**config.mk**
```make
export PLATFORM = ihp-sg13g2
export DESIGN_NAME = bcd_to_bin_seq
export DESIGN_NICKNAME = d
export VERILOG_FILES = /design/src/rtl/bcd_to_bin_seq.sv
export SDC_FILE = /design/constraint.sdc
export NUM_CORES = 1
export LEC_CHECK = 0
export BUFFER_PORTS_ARGS = -buffer_cell sg13g2_buf_2
export CAP_MARGIN = 20
export CORE_ASPECT_RATIO = 1.5
export CORE_MARGIN = 20
export CORE_UTILIZATION = 57
export CTS_CLUSTER_SIZE = 8
export DETAILED_ROUTE_END_ITERATION = 8
export PLACE_DENSITY = 0.82
export REMOVE_ABC_BUFFERS = 1
export SLEW_MARGIN = 20
export SYNTH_ARGS = -nofsm -noshare
export SYNTH_HDL_FRONTEND = slang
export SYNTH_SLANG_ARGS = --single-unit
```
**constraint.sdc**
```tcl
create_clock -name clk -period 1 [get_ports clk]
set_input_delay 0.05 -clock clk [delete_from_list [all_inputs] [get_ports clk]]
set_output_delay 0.05 -clock clk [all_outputs]
set_load 0.02 [all_outputs]
```
**src/rtl/bcd_to_bin_seq.sv**
```systemverilog
// Sequential packed-BCD to binary converter using reverse double-dabble,
// one shift-and-correct iteration per clock with a start/busy/done handshake.
module bcd_to_bin_seq #(
  parameter int DIGITS = 4,
  parameter int BIN_W  = 14
) (
  input  logic                  clk,
  input  logic                  rst_n,
  input  logic                  start,
  input  logic [4*DIGITS-1:0]   bcd,
  output logic [BIN_W-1:0]      bin,
  output logic                  busy,
  output logic                  done,
  output logic                  err
);

  localparam int BCD_W  = 4 * DIGITS;
  localparam int WORK_W = BCD_W + BIN_W;
  localparam int CNT_W  = $clog2(BIN_W + 1);

  typedef enum logic [0:0] {
    IDLE = 1'b0,
    CONV = 1'b1
  } state_t;

  state_t              state_reg, state_next;
  logic [WORK_W-1:0]   work_reg, work_next;
  logic [CNT_W-1:0]    cnt_reg, cnt_next;
  logic [BIN_W-1:0]    bin_reg, bin_next;
  logic                done_reg, done_next;
  logic                err_reg, err_next;

  logic [DIGITS-1:0]   digit_bad;
  logic [WORK_W-1:0]   shifted;
  logic [WORK_W-1:0]   corrected;
  logic                last_iter;

  // Operand validation: any nibble above 9 rejects the whole request.
  generate
    for (genvar gi = 0; gi < DIGITS; gi++) begin : g_check
      assign digit_bad[gi] = (bcd[4*gi +: 4] > 4'd9);
    end
  endgenerate

  assign shifted = work_reg >> 1;

  // After the shift, any BCD nibble >= 8 came from a 10s carry and must lose 3.
  generate
    for (genvar gi = 0; gi < DIGITS; gi++) begin : g_corr
      logic [3:0] nib;
      assign nib = shifted[BIN_W + 4*gi +: 4];
      assign corrected[BIN_W + 4*gi +: 4] = (nib >= 4'd8) ? (nib - 4'd3) : nib;
    end
  endgenerate

  assign corrected[BIN_W-1:0] = shifted[BIN_W-1:0];
  assign last_iter = (cnt_reg == CNT_W'(BIN_W - 1));

  always_ff @(posedge clk or negedge rst_n) begin
    if (!rst_n) begin
      state_reg <= IDLE;
      work_reg  <= '0;
      cnt_reg   <= '0;
      bin_reg   <= '0;
      done_reg  <= 1'b0;
      err_reg   <= 1'b0;
    end else begin
      state_reg <= state_next;
      work_reg  <= work_next;
      cnt_reg   <= cnt_next;
      bin_reg   <= bin_next;
      done_reg  <= done_next;
      err_reg   <= err_next;
    end
  end

  always_comb begin
    state_next = state_reg;
    work_next  = work_reg;
    cnt_next   = cnt_reg;
    bin_next   = bin_reg;
    done_next  = 1'b0;
    err_next   = err_reg;

    unique case (state_reg)
      IDLE: begin
        if (start) begin
          if (|digit_bad) begin
            done_next = 1'b1;
            err_next  = 1'b1;
            bin_next  = '0;
          end else begin
            work_next  = {bcd, {BIN_W{1'b0}}};
            cnt_next   = '0;
            err_next   = 1'b0;
            state_next = CONV;
          end
        end
      end
      CONV: begin
        work_next = corrected;
        cnt_next  = cnt_reg + CNT_W'(1);
        if (last_iter) begin
          bin_next   = corrected[BIN_W-1:0];
          done_next  = 1'b1;
          state_next = IDLE;
        end
      end
      default: state_next = IDLE;
    endcase
  end

  assign bin  = bin_reg;
  assign busy = (state_reg == CONV);
  assign done = done_reg;
  assign err  = err_reg;

endmodule

```
* Word-level counts from Yosys, hierarchy flattened
Cells that the tools add are included. Widths: inputs -> output; s select.
Storage, ports and cells: register bits 51, bits in latches 0, memory bits (writable) 0, ROM bits 0, input bits 19, output and inout port bits 17, memories 0
Cells by class: $add $sub $neg 5, $mul 0, div/mod/pow operators 0, $lt $le $gt $ge 8, eq/ne operators 5, shift-type cells 0, mux-type cells 22, bitwise gates (word level) 1, reductions and logical operators 4
Operator list (count):
- $mux 30 | 2
- $pmux 30 s2 | 1
- $mux 14 | 3
- $pmux 14 s2 | 1
- $mux 4 | 6
- $gt 4x4->1 const B | 4
- $ge 4x4->1 const B | 3
- $sub 4x2->4 const B | 3
- $pmux 4 s2 | 1
- $mux 1 | 6
- $ne 2x2->1 const B | 3
- $add 4x1->4 const B | 1
- $eq 4x4->1 const B | 1
- $ge 3x4->1 const B | 1
- $pmux 1 s2 | 2
- $reduce_and 2->1 | 2
- $reduce_or 4->1 | 1
- $sub 3x2->4 const B | 1
- $reduce_and 3->1 | 1
- $ne 2x1->1 const B | 1
- $not 1->1 | 1

* Longest topological paths before layout
Gate-level depths: netlist (run 1).
word-level depth 5, depth in mapped cells 6, gate-level depth less buffers 4

* Worst setup path before layout (run 1)
No wires, ideal clock.
kind register to register, from register state_reg, in the netlist busy, to register bin_reg[10], in the netlist bin[10], arrival time 0.806 ns, required time 0.883 ns, slack 0.077 ns, cell stages (with the launch flop) 6, path buffers 1, clock period less this slack 0.923 ns, cell sequence dfrbpq_1 nand2_1 nor3_2 buf_1 and2_1 a21o_1
On the way: cells in the longest elaborated chain, start to end 3, elaborated cells on any way between the ends 6, classes of those cells 3 x eq/ne; 1 x mux; 1 x bitwise; 1 x reduce/logical
Ends and longest elaborated chain:
- start, declared | RTL line 26 | state_t state_reg, state_next;
- start signal, assigned | RTL line 68 | state_reg <= state_next;
- $not 1->1 (no source line)
- $ne 2x2->1 (no source line)
- $reduce_and 3->1 (no source line)
- end signal, assigned | RTL line 71 | bin_reg <= bin_next;
- end, declared | RTL line 29 | logic [BIN_W-1:0] bin_reg, bin_next;
Parallel ways exist; a longest one is shown, timed or not. A chain may end at the register's enable or synchronous reset.

* Worst setup path in the final report (run 1)
from register state_reg, in the netlist busy, to register bin_reg[3], in the netlist bin[3]
The elaborated chain is that of the path after synthesis.

==> results.py, run 1 <==
metrics = {
    "outcome": {
        "outcome": "finished, final reports clean",
    },
    "critical_path": {
        "crit_type": "flip-flop to flip-flop",
        "path_buf_inv": 1,
        "path_cells": "nand2_1 > nor3_2 > buf_1 > and2_1 > a21o_1",
        "cp_top_family": "simple AND/OR/NAND/NOR gates",
        "cpMaxStageDelayCell": "dfrbpq_1",
        "critPathRequiredTime_ps": 1120,
        "crit_fanout": 6,
        "cp-start-kind": "flip-flop",
        "end_kind": "flip-flop",
        "crit_path_max_incr_delay_ps": 240,
        "cp.arrival_ps": 1050,
    },
    "clock_tree": {
        "ctsHtreeMaxLevel": 3,
        "cts_sinks": 50,
        "clk_path_buf_depth": 2,
        "clk_latency_ps": 230,
        "cts_tree": "done",
        "numCtsBuffers": 9,
        "root_buffer": "buf_4",
        "clk_pin_slew_worst_paths_ps": 50,
    },
    "sta": {
        "drv_slew": 0,
        "tns_ps": 0,
        "max_slew_margin": 0.928,
        "finalCritPeriodShare": 0.930,
        "setup_viol": 0,
        "drv_fanout": 0,
        "hold_ws_ps": 24.9,
        "rsz0062_at_grt": "false",
        "fmax_mhz": 1080,
        "finalCriticalPeriod_ps": 930,
        "hold_viol": 0,
        "fin_worst_skew_ps": 4.25,
        "worst_pin_slew_ps": 182,
    },
    "drt": {
        "wl_metal4_um": 189,
        "drt-total-wl_um": 7170,
        "drt-vias-per-instance": 6.04,
        "wl_metal2_um": 4160,
        "drc": 0,
        "ant_nets": 0,
        "dr.pass1.iters": 4,
        "metal3_length_um": 2830,
        "drt_iter0_drc": 122,
        "vias": 1914,
        "wire_per_inst_um": 22.6,
    },
    "placement": {
        "place_hpwl_um": 5720,
        "gp_congestion": 0.525,
        "port_buffers": 35,
        "numPlacedInstances": 300,
    },
    "cells_and_area": {
        "multi_input_area_um2": 1730,
        "syn_to_final_growth_pct": 15.8,
        "final_cell_count_no_fill": 317,
        "final.fill_count": 348,
        "antenna_cells": 0,
        "ff_latch_area_um2": 2450,
        "nets": 332,
        "largest_register_ffs": 29,
        "drive_above_1_share": 0.196,
    },
    "synthesis": {
        "ys_seq_area_frac": 0.558,
        "synth_area_leaders": "dfrbpq_1 56%, a21o_1 8.7%, and2_1 7.9%, a21oi_1 3.7%, o21ai_1 3.5%",
        "netlist_instances": 239,
        "ys_seq_elements": 50,
        "synth.top_cell.area_share": 0.558,
        "yosys_warnings": 1,
        "yosys.cell_types.count": 26,
        "syn_avg_cell_area_um2": 18.4,
        "synth.cell_area_um2": 4390,
        "yosys.area.top_type": "dfrbpq_1",
    },
    "min_path": {
        "min_path_type": "input pin to flip-flop",
    },
    "floorplanning": {
        "ioPinCount": 36,
        "start_util": 0.605,
        "die-area_um2": 16500,
        "die_x_um": 112,
        "die_height_um": 147,
        "core-area_um2": 7250,
        "rows": 27,
        "taps": 0,
    },
    "power_and_ir_drop": {
        "irDropWorstVdd_mv": 11.6,
        "power_density_nw_per_um2": 1380,
        "p_leak_nw": 164,
    },
    "global_route": {
        "antenna_found_initial": 0,
        "grt-ovfl-total": 0,
        "grt_pass1_vias": 1906,
        "grt_pass1_wl_um": 11400,
        "grt_max_degree": 9,
        "track_usage": 0.0622,
    },
    "job": {
        "maxCapViolCount": 0,
    },
}
[tightest hold or removal path, cell delays in order]
cell and delay (ps):
buf_2 70, nand4_1 40, nand3_1 60
[kinds of logic after synthesis]
kind of cell              Yosys count  share of synthesized area
DFF                                50                      0.558
xor gates and xnor gates           12                     0.0397
and+or+nand+nor                    73                      0.150
AOI/OAI and AO/OA                  81                      0.200
buffers and inverters              22                     0.0475
muxes                               1                    0.00413
[stage by stage]
stage	utilization	cell area (µm²)	power [W]	setup WS [ps]
after CTS	0.701	5080	0.00707	44.8
after global placement	0.673	4880	0.00621	28.4
after detailed placement	0.673	4880	0.00630	-12.9
after floorplan	-	4220	0.00556	-495
after global routing	0.701	5080	0.00737	1.48
final	0.701	5080	0.00703	70.4
[metal layers]
metal | part of all wire | GRT usage | vias up
Metal1 | - | - | 1021
Metal2 | 0.58 | 0.174 | 853
Metal3 | 0.39 | 0.0860 | 40
Metal4 | 0.026 | 0 | 0
Metal5 | 0 | 0 | -
[cells in the mapped netlist (all sizes together)]
cell type,count
nand2,8
a21o,30
dfrbpq,50
nor2b,2
nand3,9
a22oi,14
nor3,2
nand4,3
or2,1
nand3b,1
and2,38
xnor2,6
mux2,1
o21ai,17
and4,1
a21oi,20
nor4,1
buf,15
inv,7
xor2,6
nor2,7
[cell usage in the layout, fill, tap and decap left out, types with 2 or more instances in the layout]
cell type      synthesis  routed
dfrbpq_1              50      50
buf_2                  3      47
and2_1                38      38
a21o_1                30      30
buf_1                  8      26
a21oi_1               18      18
o21ai_1               17      17
a22oi_1               14      14
inv_1                  7      13
buf_4                  1      11
nand3_1                9       9
nand2_1                8       8
nor2_1                 7       7
xor2_1                 6       6
xnor2_1                6       6
nand4_1                3       3
a21oi_2                2       2
nor2b_1                2       2
dlygate4sd3_1          0       2
[where the power goes]
group	switching (W)	internal (W)
clock network	0.000417	0.000349
logic	0.000971	0.00101
registers	0.000397	0.00388
[repair_timing]
action,in CTS,in global routing
hold endpoints to repair,2,0
setup buffers,0,0
pin swaps,0,0
gates resized for setup,1,1
hold buffers,2,0
endpoints found under the setup margin,1,1
[final cells by class]
cell class	instances	area share
sequential	50	0.482
multi-input combinational	167	0.341
timing repair buffer	78	0.138
clock buffer	9	0.0257
inverter	7	0.00750
clock inverter	6	0.00643
[path summary, 6_finish.rpt]
check / depth (start not counted) / start / to / slack [ps]
setup / recovery: 5 / busy / bin[3] / 70
hold / removal: 3 / bcd[7] / work_reg[21] / 20
setup reg to reg: 5 / busy / bin[3] / 70
hold reg to reg: 1 / bin[3] / bin[3] / 310
max in group asynchronous: 3 / rst_n / work_reg[12] / 600
min in group asynchronous: 1 / rst_n / work_reg[17] / 60
Note: power is estimated with default switching activity, not from simulation.
==> run 2: changes to the inputs <==
--- a/config.mk
+++ b/config.mk
@@ -12,6 +12,7 @@
 export CORE_UTILIZATION = 57
 export CTS_CLUSTER_SIZE = 8
 export DETAILED_ROUTE_END_ITERATION = 8
+export HOLD_SLACK_MARGIN = 0.06
 export PLACE_DENSITY = 0.82
 export REMOVE_ABC_BUFFERS = 1
 export SLEW_MARGIN = 20
==> run 2 against run 1 <==
Clock-buffer cell count did not move. Utilization is 0.90 points higher. Critical path depth unchanged. Fmax hardly changed. Die area did not move. Worst hold slack improved by 87 ps. Routed wire length rose by 0.35%. Critical path type unchanged. Largest cell class unchanged. Largest power group unchanged. Highest routed layer unchanged.
==> results.py, run 2 (synthesized netlist as in run 1, its figures left out) <==
metrics = {
    "outcome": {
        "outcome": "finished, final reports clean",
    },
    "drt": {
        "wl_metal2_um": 4170,
        "vias": 1915,
        "wl_metal4_um": 202,
        "dr.pass1.iters": 4,
        "highest_layer": "Metal4",
        "wire_per_inst_um": 22.4,
        "drt_iter0_drc": 125,
        "ant_nets": 0,
        "metal3_length_um": 2820,
        "drt-total-wl_um": 7200,
        "drt-vias-per-instance": 5.97,
        "drc": 0,
    },
    "cells_and_area": {
        "ff_latch_area_um2": 2450,
        "syn_to_final_growth_pct": 17.3,
        "drive_above_1_share": 0.193,
        "largest_register_ffs": 29,
        "multi_input_area_um2": 1730,
        "final_area_um2": 5150,
        "final_common_cell": "dfrbpq_1",
        "nets": 336,
        "antenna_cells": 0,
        "final_cell_mix": "50 x dfrbpq_1, 47 x buf_2, 38 x and2_1",
        "final.fill_count": 339,
    },
    "sta": {
        "setup_viol": 0,
        "fin_worst_skew_ps": 4.39,
        "drv_fanout": 0,
        "rsz0062_at_grt": "false",
        "hold_viol": 0,
        "drv_slew": 0,
        "finalCritPeriodShare": 0.929,
        "worst_pin_slew_ps": 182,
        "layout_setup_ws_ps": 71.3,
        "fmax_mhz": 1080,
        "max_slew_margin": 0.927,
        "finalCriticalPeriod_ps": 929,
    },
    "clock_tree": {
        "clk_pin_slew_worst_paths_ps": 50,
        "clk_path_buf_depth": 2,
        "ctsHtreeMaxLevel": 3,
        "cts_tree": "done",
        "cts_sinks": 50,
        "cts_setup_buffers": 0,
        "root_buffer": "buf_4",
        "clk_latency_ps": 230,
        "numCtsBuffers": 9,
    },
    "floorplanning": {
        "start_util": 0.605,
        "ioPinCount": 36,
        "rows": 27,
        "die-area_um2": 16500,
        "taps": 0,
        "die_x_um": 112,
        "core-area_um2": 7250,
        "die_height_um": 147,
    },
    "power_and_ir_drop": {
        "p_leak_nw": 162,
        "seqPwrFrac": 0.608,
        "irDropWorstVdd_mv": 11.6,
        "p_int_w": 0.00525,
        "power_density_nw_per_um2": 1370,
        "combPwrFrac": 0.283,
        "p_switching_w": 0.00179,
        "switching_share": 0.254,
        "clockPowerShare": 0.109,
    },
    "critical_path": {
        "cp-start-kind": "flip-flop",
        "crit_type": "flip-flop to flip-flop",
        "critPathRequiredTime_ps": 1120,
        "ff2ff_setup_slack_ps": 70,
        "cp.arrival_ps": 1050,
        "end_kind": "flip-flop",
        "crit_fanout": 6,
    },
    "placement": {
        "detailedPlace.worstSlack_ps": -12.9,
        "place_hpwl_um": 5720,
        "port_buffers": 35,
        "placed_cell_area_um2": 4880,
        "gp_congestion": 0.525,
    },
    "global_route": {
        "grt_pass1_vias": 1913,
        "track_usage": 0.0622,
        "antenna_found_initial": 0,
        "grt-ovfl-total": 0,
        "grt_max_degree": 9,
        "grt_pass1_wl_um": 11400,
    },
    "min_path": {
        "min_path_type": "input pin to flip-flop",
    },
    "job": {
        "maxCapViolCount": 0,
    },
}
-- run 2: power by group through the flow --
stage	Sequential, W	Combinational [W]	Clock, W
2_1_floorplan	0.00443	0.00113	0
3_3_place_gp	0.00430	0.00191	0
3_5_place_dp	0.00433	0.00197	0
4_1_cts	0.00429	0.00200	0.000791
5_1_grt	0.00434	0.00219	0.000856
6_report	0.00428	0.00199	0.000768
-- run 2: final cells by class --
class	count	share of cell area
Sequential cell	50	0.476
Multi-Input combinational cell	167	0.336
Timing Repair Buffer	82	0.149
Clock buffer	9	0.0254
Inverter	7	0.00740
Clock inverter	6	0.00634
-- run 2: path summary, 6_finish.rpt --
kind                        start            to  depth (start not counted)
setup reg to reg             busy        bin[3]                          5
hold reg to reg            bin[3]        bin[3]                          1
hold / removal             bcd[9]  work_reg[23]                          4
setup / recovery             busy        bin[3]                          5
min in group asynchronous   rst_n  work_reg[17]                          2
max in group asynchronous   rst_n  work_reg[12]                          4
-- run 2: routing by layer --
metal | vias up | global-route usage
Metal1 | 1029 | -
Metal2 | 852 | 0.175
Metal3 | 34 | 0.0851
Metal4 | 0 | 0
Metal5 | - | 0
-- run 2: per-stage QoR --
stage	TNS (ps)	hold WS, ps	util	total power (W)	std cells
global route	0	109	0.710	0.00738	321
floorplan	-12810	147	-	0.00556	224
detailed placement	-12.9	244	0.673	0.00630	300
CTS	0	63.7	0.707	0.00708	320
global placement	0	237	0.673	0.00621	300
finish	0	111	0.710	0.00704	321
-- run 2: worst max-delay path, stage by stage, from the launching register on --
cell and delay [ps]:
dfrbpq_1 240, nand2_1 80, nor3_2 150, buf_1 160, and2_1 120, a21o_1 60
-- run 2: repair_timing --
item | in CTS | in global routing
cloned | 0 | 0
resized for setup | 1 | 1
hold endpoints to repair | 5 | 1
hold buffers | 5 | 1
endpoints found under the setup margin | 1 | 1
==> run 3: changes to the inputs <==
--- a/config.mk
+++ b/config.mk
@@ -14,6 +14,7 @@
 export DETAILED_ROUTE_END_ITERATION = 8
 export HOLD_SLACK_MARGIN = 0.06
 export PLACE_DENSITY = 0.82
+export RECOVER_POWER = 100
 export REMOVE_ABC_BUFFERS = 1
 export SLEW_MARGIN = 20
 export SYNTH_ARGS = -nofsm -noshare
==> run 3 against run 2 <==
Via count up 0.37%. Clock-buffer cell count unchanged. Sequential power is essentially flat. Clock skew barely moved. Critical path depth fell by 1. Fmax down 1.1%. Cell count unchanged. Die area is the same. Routed wire length shrank 0.75%. Largest power group unchanged. Utilization shrank 0.98 points. Register-to-register slack barely moved. Critical endpoint is now work_reg[7]. Sequential share of layout area rose by 0.66 points.
==> results.py, run 3 (synthesized netlist as in run 1, its figures left out) <==
metrics = {
    "floorplanning": {
        "core-area_um2": 7250,
        "rows": 27,
        "start_util": 0.605,
        "ioPinCount": 36,
        "die_height_um": 147,
        "die_x_um": 112,
        "taps": 0,
        "die-area_um2": 16500,
    },
    "sta": {
        "worst_pin_slew_ps": 207,
        "rsz0062_at_grt": "false",
        "drv_slew": 0,
        "hold_ws_ps": 115,
        "hold_viol": 0,
        "finalCriticalPeriod_ps": 939,
        "finalCritPeriodShare": 0.939,
        "setup_viol": 0,
        "drv_fanout": 0,
        "tns_ps": 0,
        "fmax_mhz": 1070,
        "fin_worst_skew_ps": 3.93,
        "max_slew_margin": 0.917,
    },
    "global_route": {
        "grt-ovfl-total": 0,
        "grt_max_degree": 9,
        "grt_pass1_wl_um": 11400,
        "track_usage": 0.0622,
        "grt_pass1_vias": 1913,
        "antenna_found_initial": 0,
    },
    "cells_and_area": {
        "final_cell_count_no_fill": 321,
        "nets": 336,
        "final_common_cell": "buf_1",
        "largest_register_ffs": 29,
        "drive_above_1_share": 0.115,
        "syn_to_final_growth_pct": 15.7,
        "final_area_um2": 5080,
        "final_cell_mix": "51 x buf_1, 50 x dfrbpq_1, 38 x and2_1",
        "antenna_cells": 0,
    },
    "power_and_ir_drop": {
        "power_w": 0.00696,
        "p_leak_nw": 163,
        "irDropWorstVdd_mv": 11.4,
        "power_density_nw_per_um2": 1370,
    },
    "min_path": {
        "min_path_type": "input pin to flip-flop",
    },
    "clock_tree": {
        "clk_pin_slew_worst_paths_ps": 50,
        "numCtsBuffers": 9,
        "root_buffer": "buf_4",
        "clk_path_buf_depth": 2,
        "cts_tree": "done",
        "ctsHtreeMaxLevel": 3,
        "cts_sinks": 50,
        "clk_latency_ps": 230,
    },
    "placement": {
        "gp_congestion": 0.525,
        "place_hpwl_um": 5720,
        "placed_cell_area_um2": 4880,
        "numPlacedInstances": 300,
        "port_buffers": 35,
    },
    "drt": {
        "drc": 0,
        "ant_nets": 0,
        "wire_per_inst_um": 22.3,
        "dr.pass1.iters": 4,
        "drt-total-wl_um": 7150,
        "vias": 1922,
        "drt_iter0_drc": 119,
        "drt-vias-per-instance": 5.99,
    },
    "outcome": {
        "outcome": "finished, final reports clean",
    },
    "job": {
        "maxCapViolCount": 0,
    },
    "critical_path": {
        "critPathRequiredTime_ps": 1050,
        "end_kind": "async pin",
        "crit_type": "input pin to async pin",
        "crit_fanout": 8,
        "cp.arrival_ps": 990,
        "cp-start-kind": "input pin",
    },
}
run 3: changes by cell type in the layout (fill, tap and decap cells not counted):
cell,previous run,this run
buf_1,26,51
buf_2,47,25
buf_4,11,9
buf_8,1,0
run 3: final cells by class:
class,count,area (µm²)
Multi-Input combinational cell,167,1730
Clock inverter,6,32.7
Fill cell,348,2170
Timing Repair Buffer,82,695
Sequential cell,50,2450
Inverter,7,38.1
Clock buffer,9,131
run 3: path summary, 6_finish.rpt:
| path | cells after the start | from | slack [ps] | endpoint |
|---|---|---|---|---|
| worst max-delay path | 4 | rst_n | 60 | work_reg[7] |
| worst min-delay path | 4 | bcd[9] | 110 | work_reg[23] |
| min in group asynchronous | 2 | rst_n | 510 | work_reg[17] |
| worst min register to register | 1 | bin[3] | 310 | bin[3] |
| worst max register to register | 5 | busy | 70 | bin[3] |
| max in group clk | 5 | busy | 70 | bin[3] |
run 3: metal layers:
layer,vias up,track usage,share of wire,wire (µm)
Metal4,0,0,0.044,312
Metal3,44,0.0851,0.39,2800
Metal2,848,0.175,0.57,4040
Metal1,1030,-,-,-
Metal5,-,0,0,0
run 3: report_power, final:
part | switching (W) | internal (W)
Clock | 0.000414 | 0.000349
Sequential | 0.000392 | 0.00388
Combinational | 0.000965 | 0.000952
Total | 0.00177 | 0.00518
run 3: worst max-delay path: stages:
cell           delay [ps]
dlygate4sd3_1         340
buf_1                 190
buf_1                 180
buf_1                 220
run 3: what timing repair did:
action,in CTS,in global routing
gates resized for setup,1,1
setup buffers,0,0
setup endpoints to repair,1,1
endpoints found under the hold margin,5,1
hold buffers,5,1
run 3: stage by stage:
stage | utilization | setup slack (ps)
2_1_floorplan | - | -495
3_3_place_gp | 0.673 | 28.4
3_5_place_dp | 0.673 | -12.9
4_1_cts | 0.707 | 44.8
5_1_grt | 0.700 | 1.49
6_report | 0.700 | 61.3
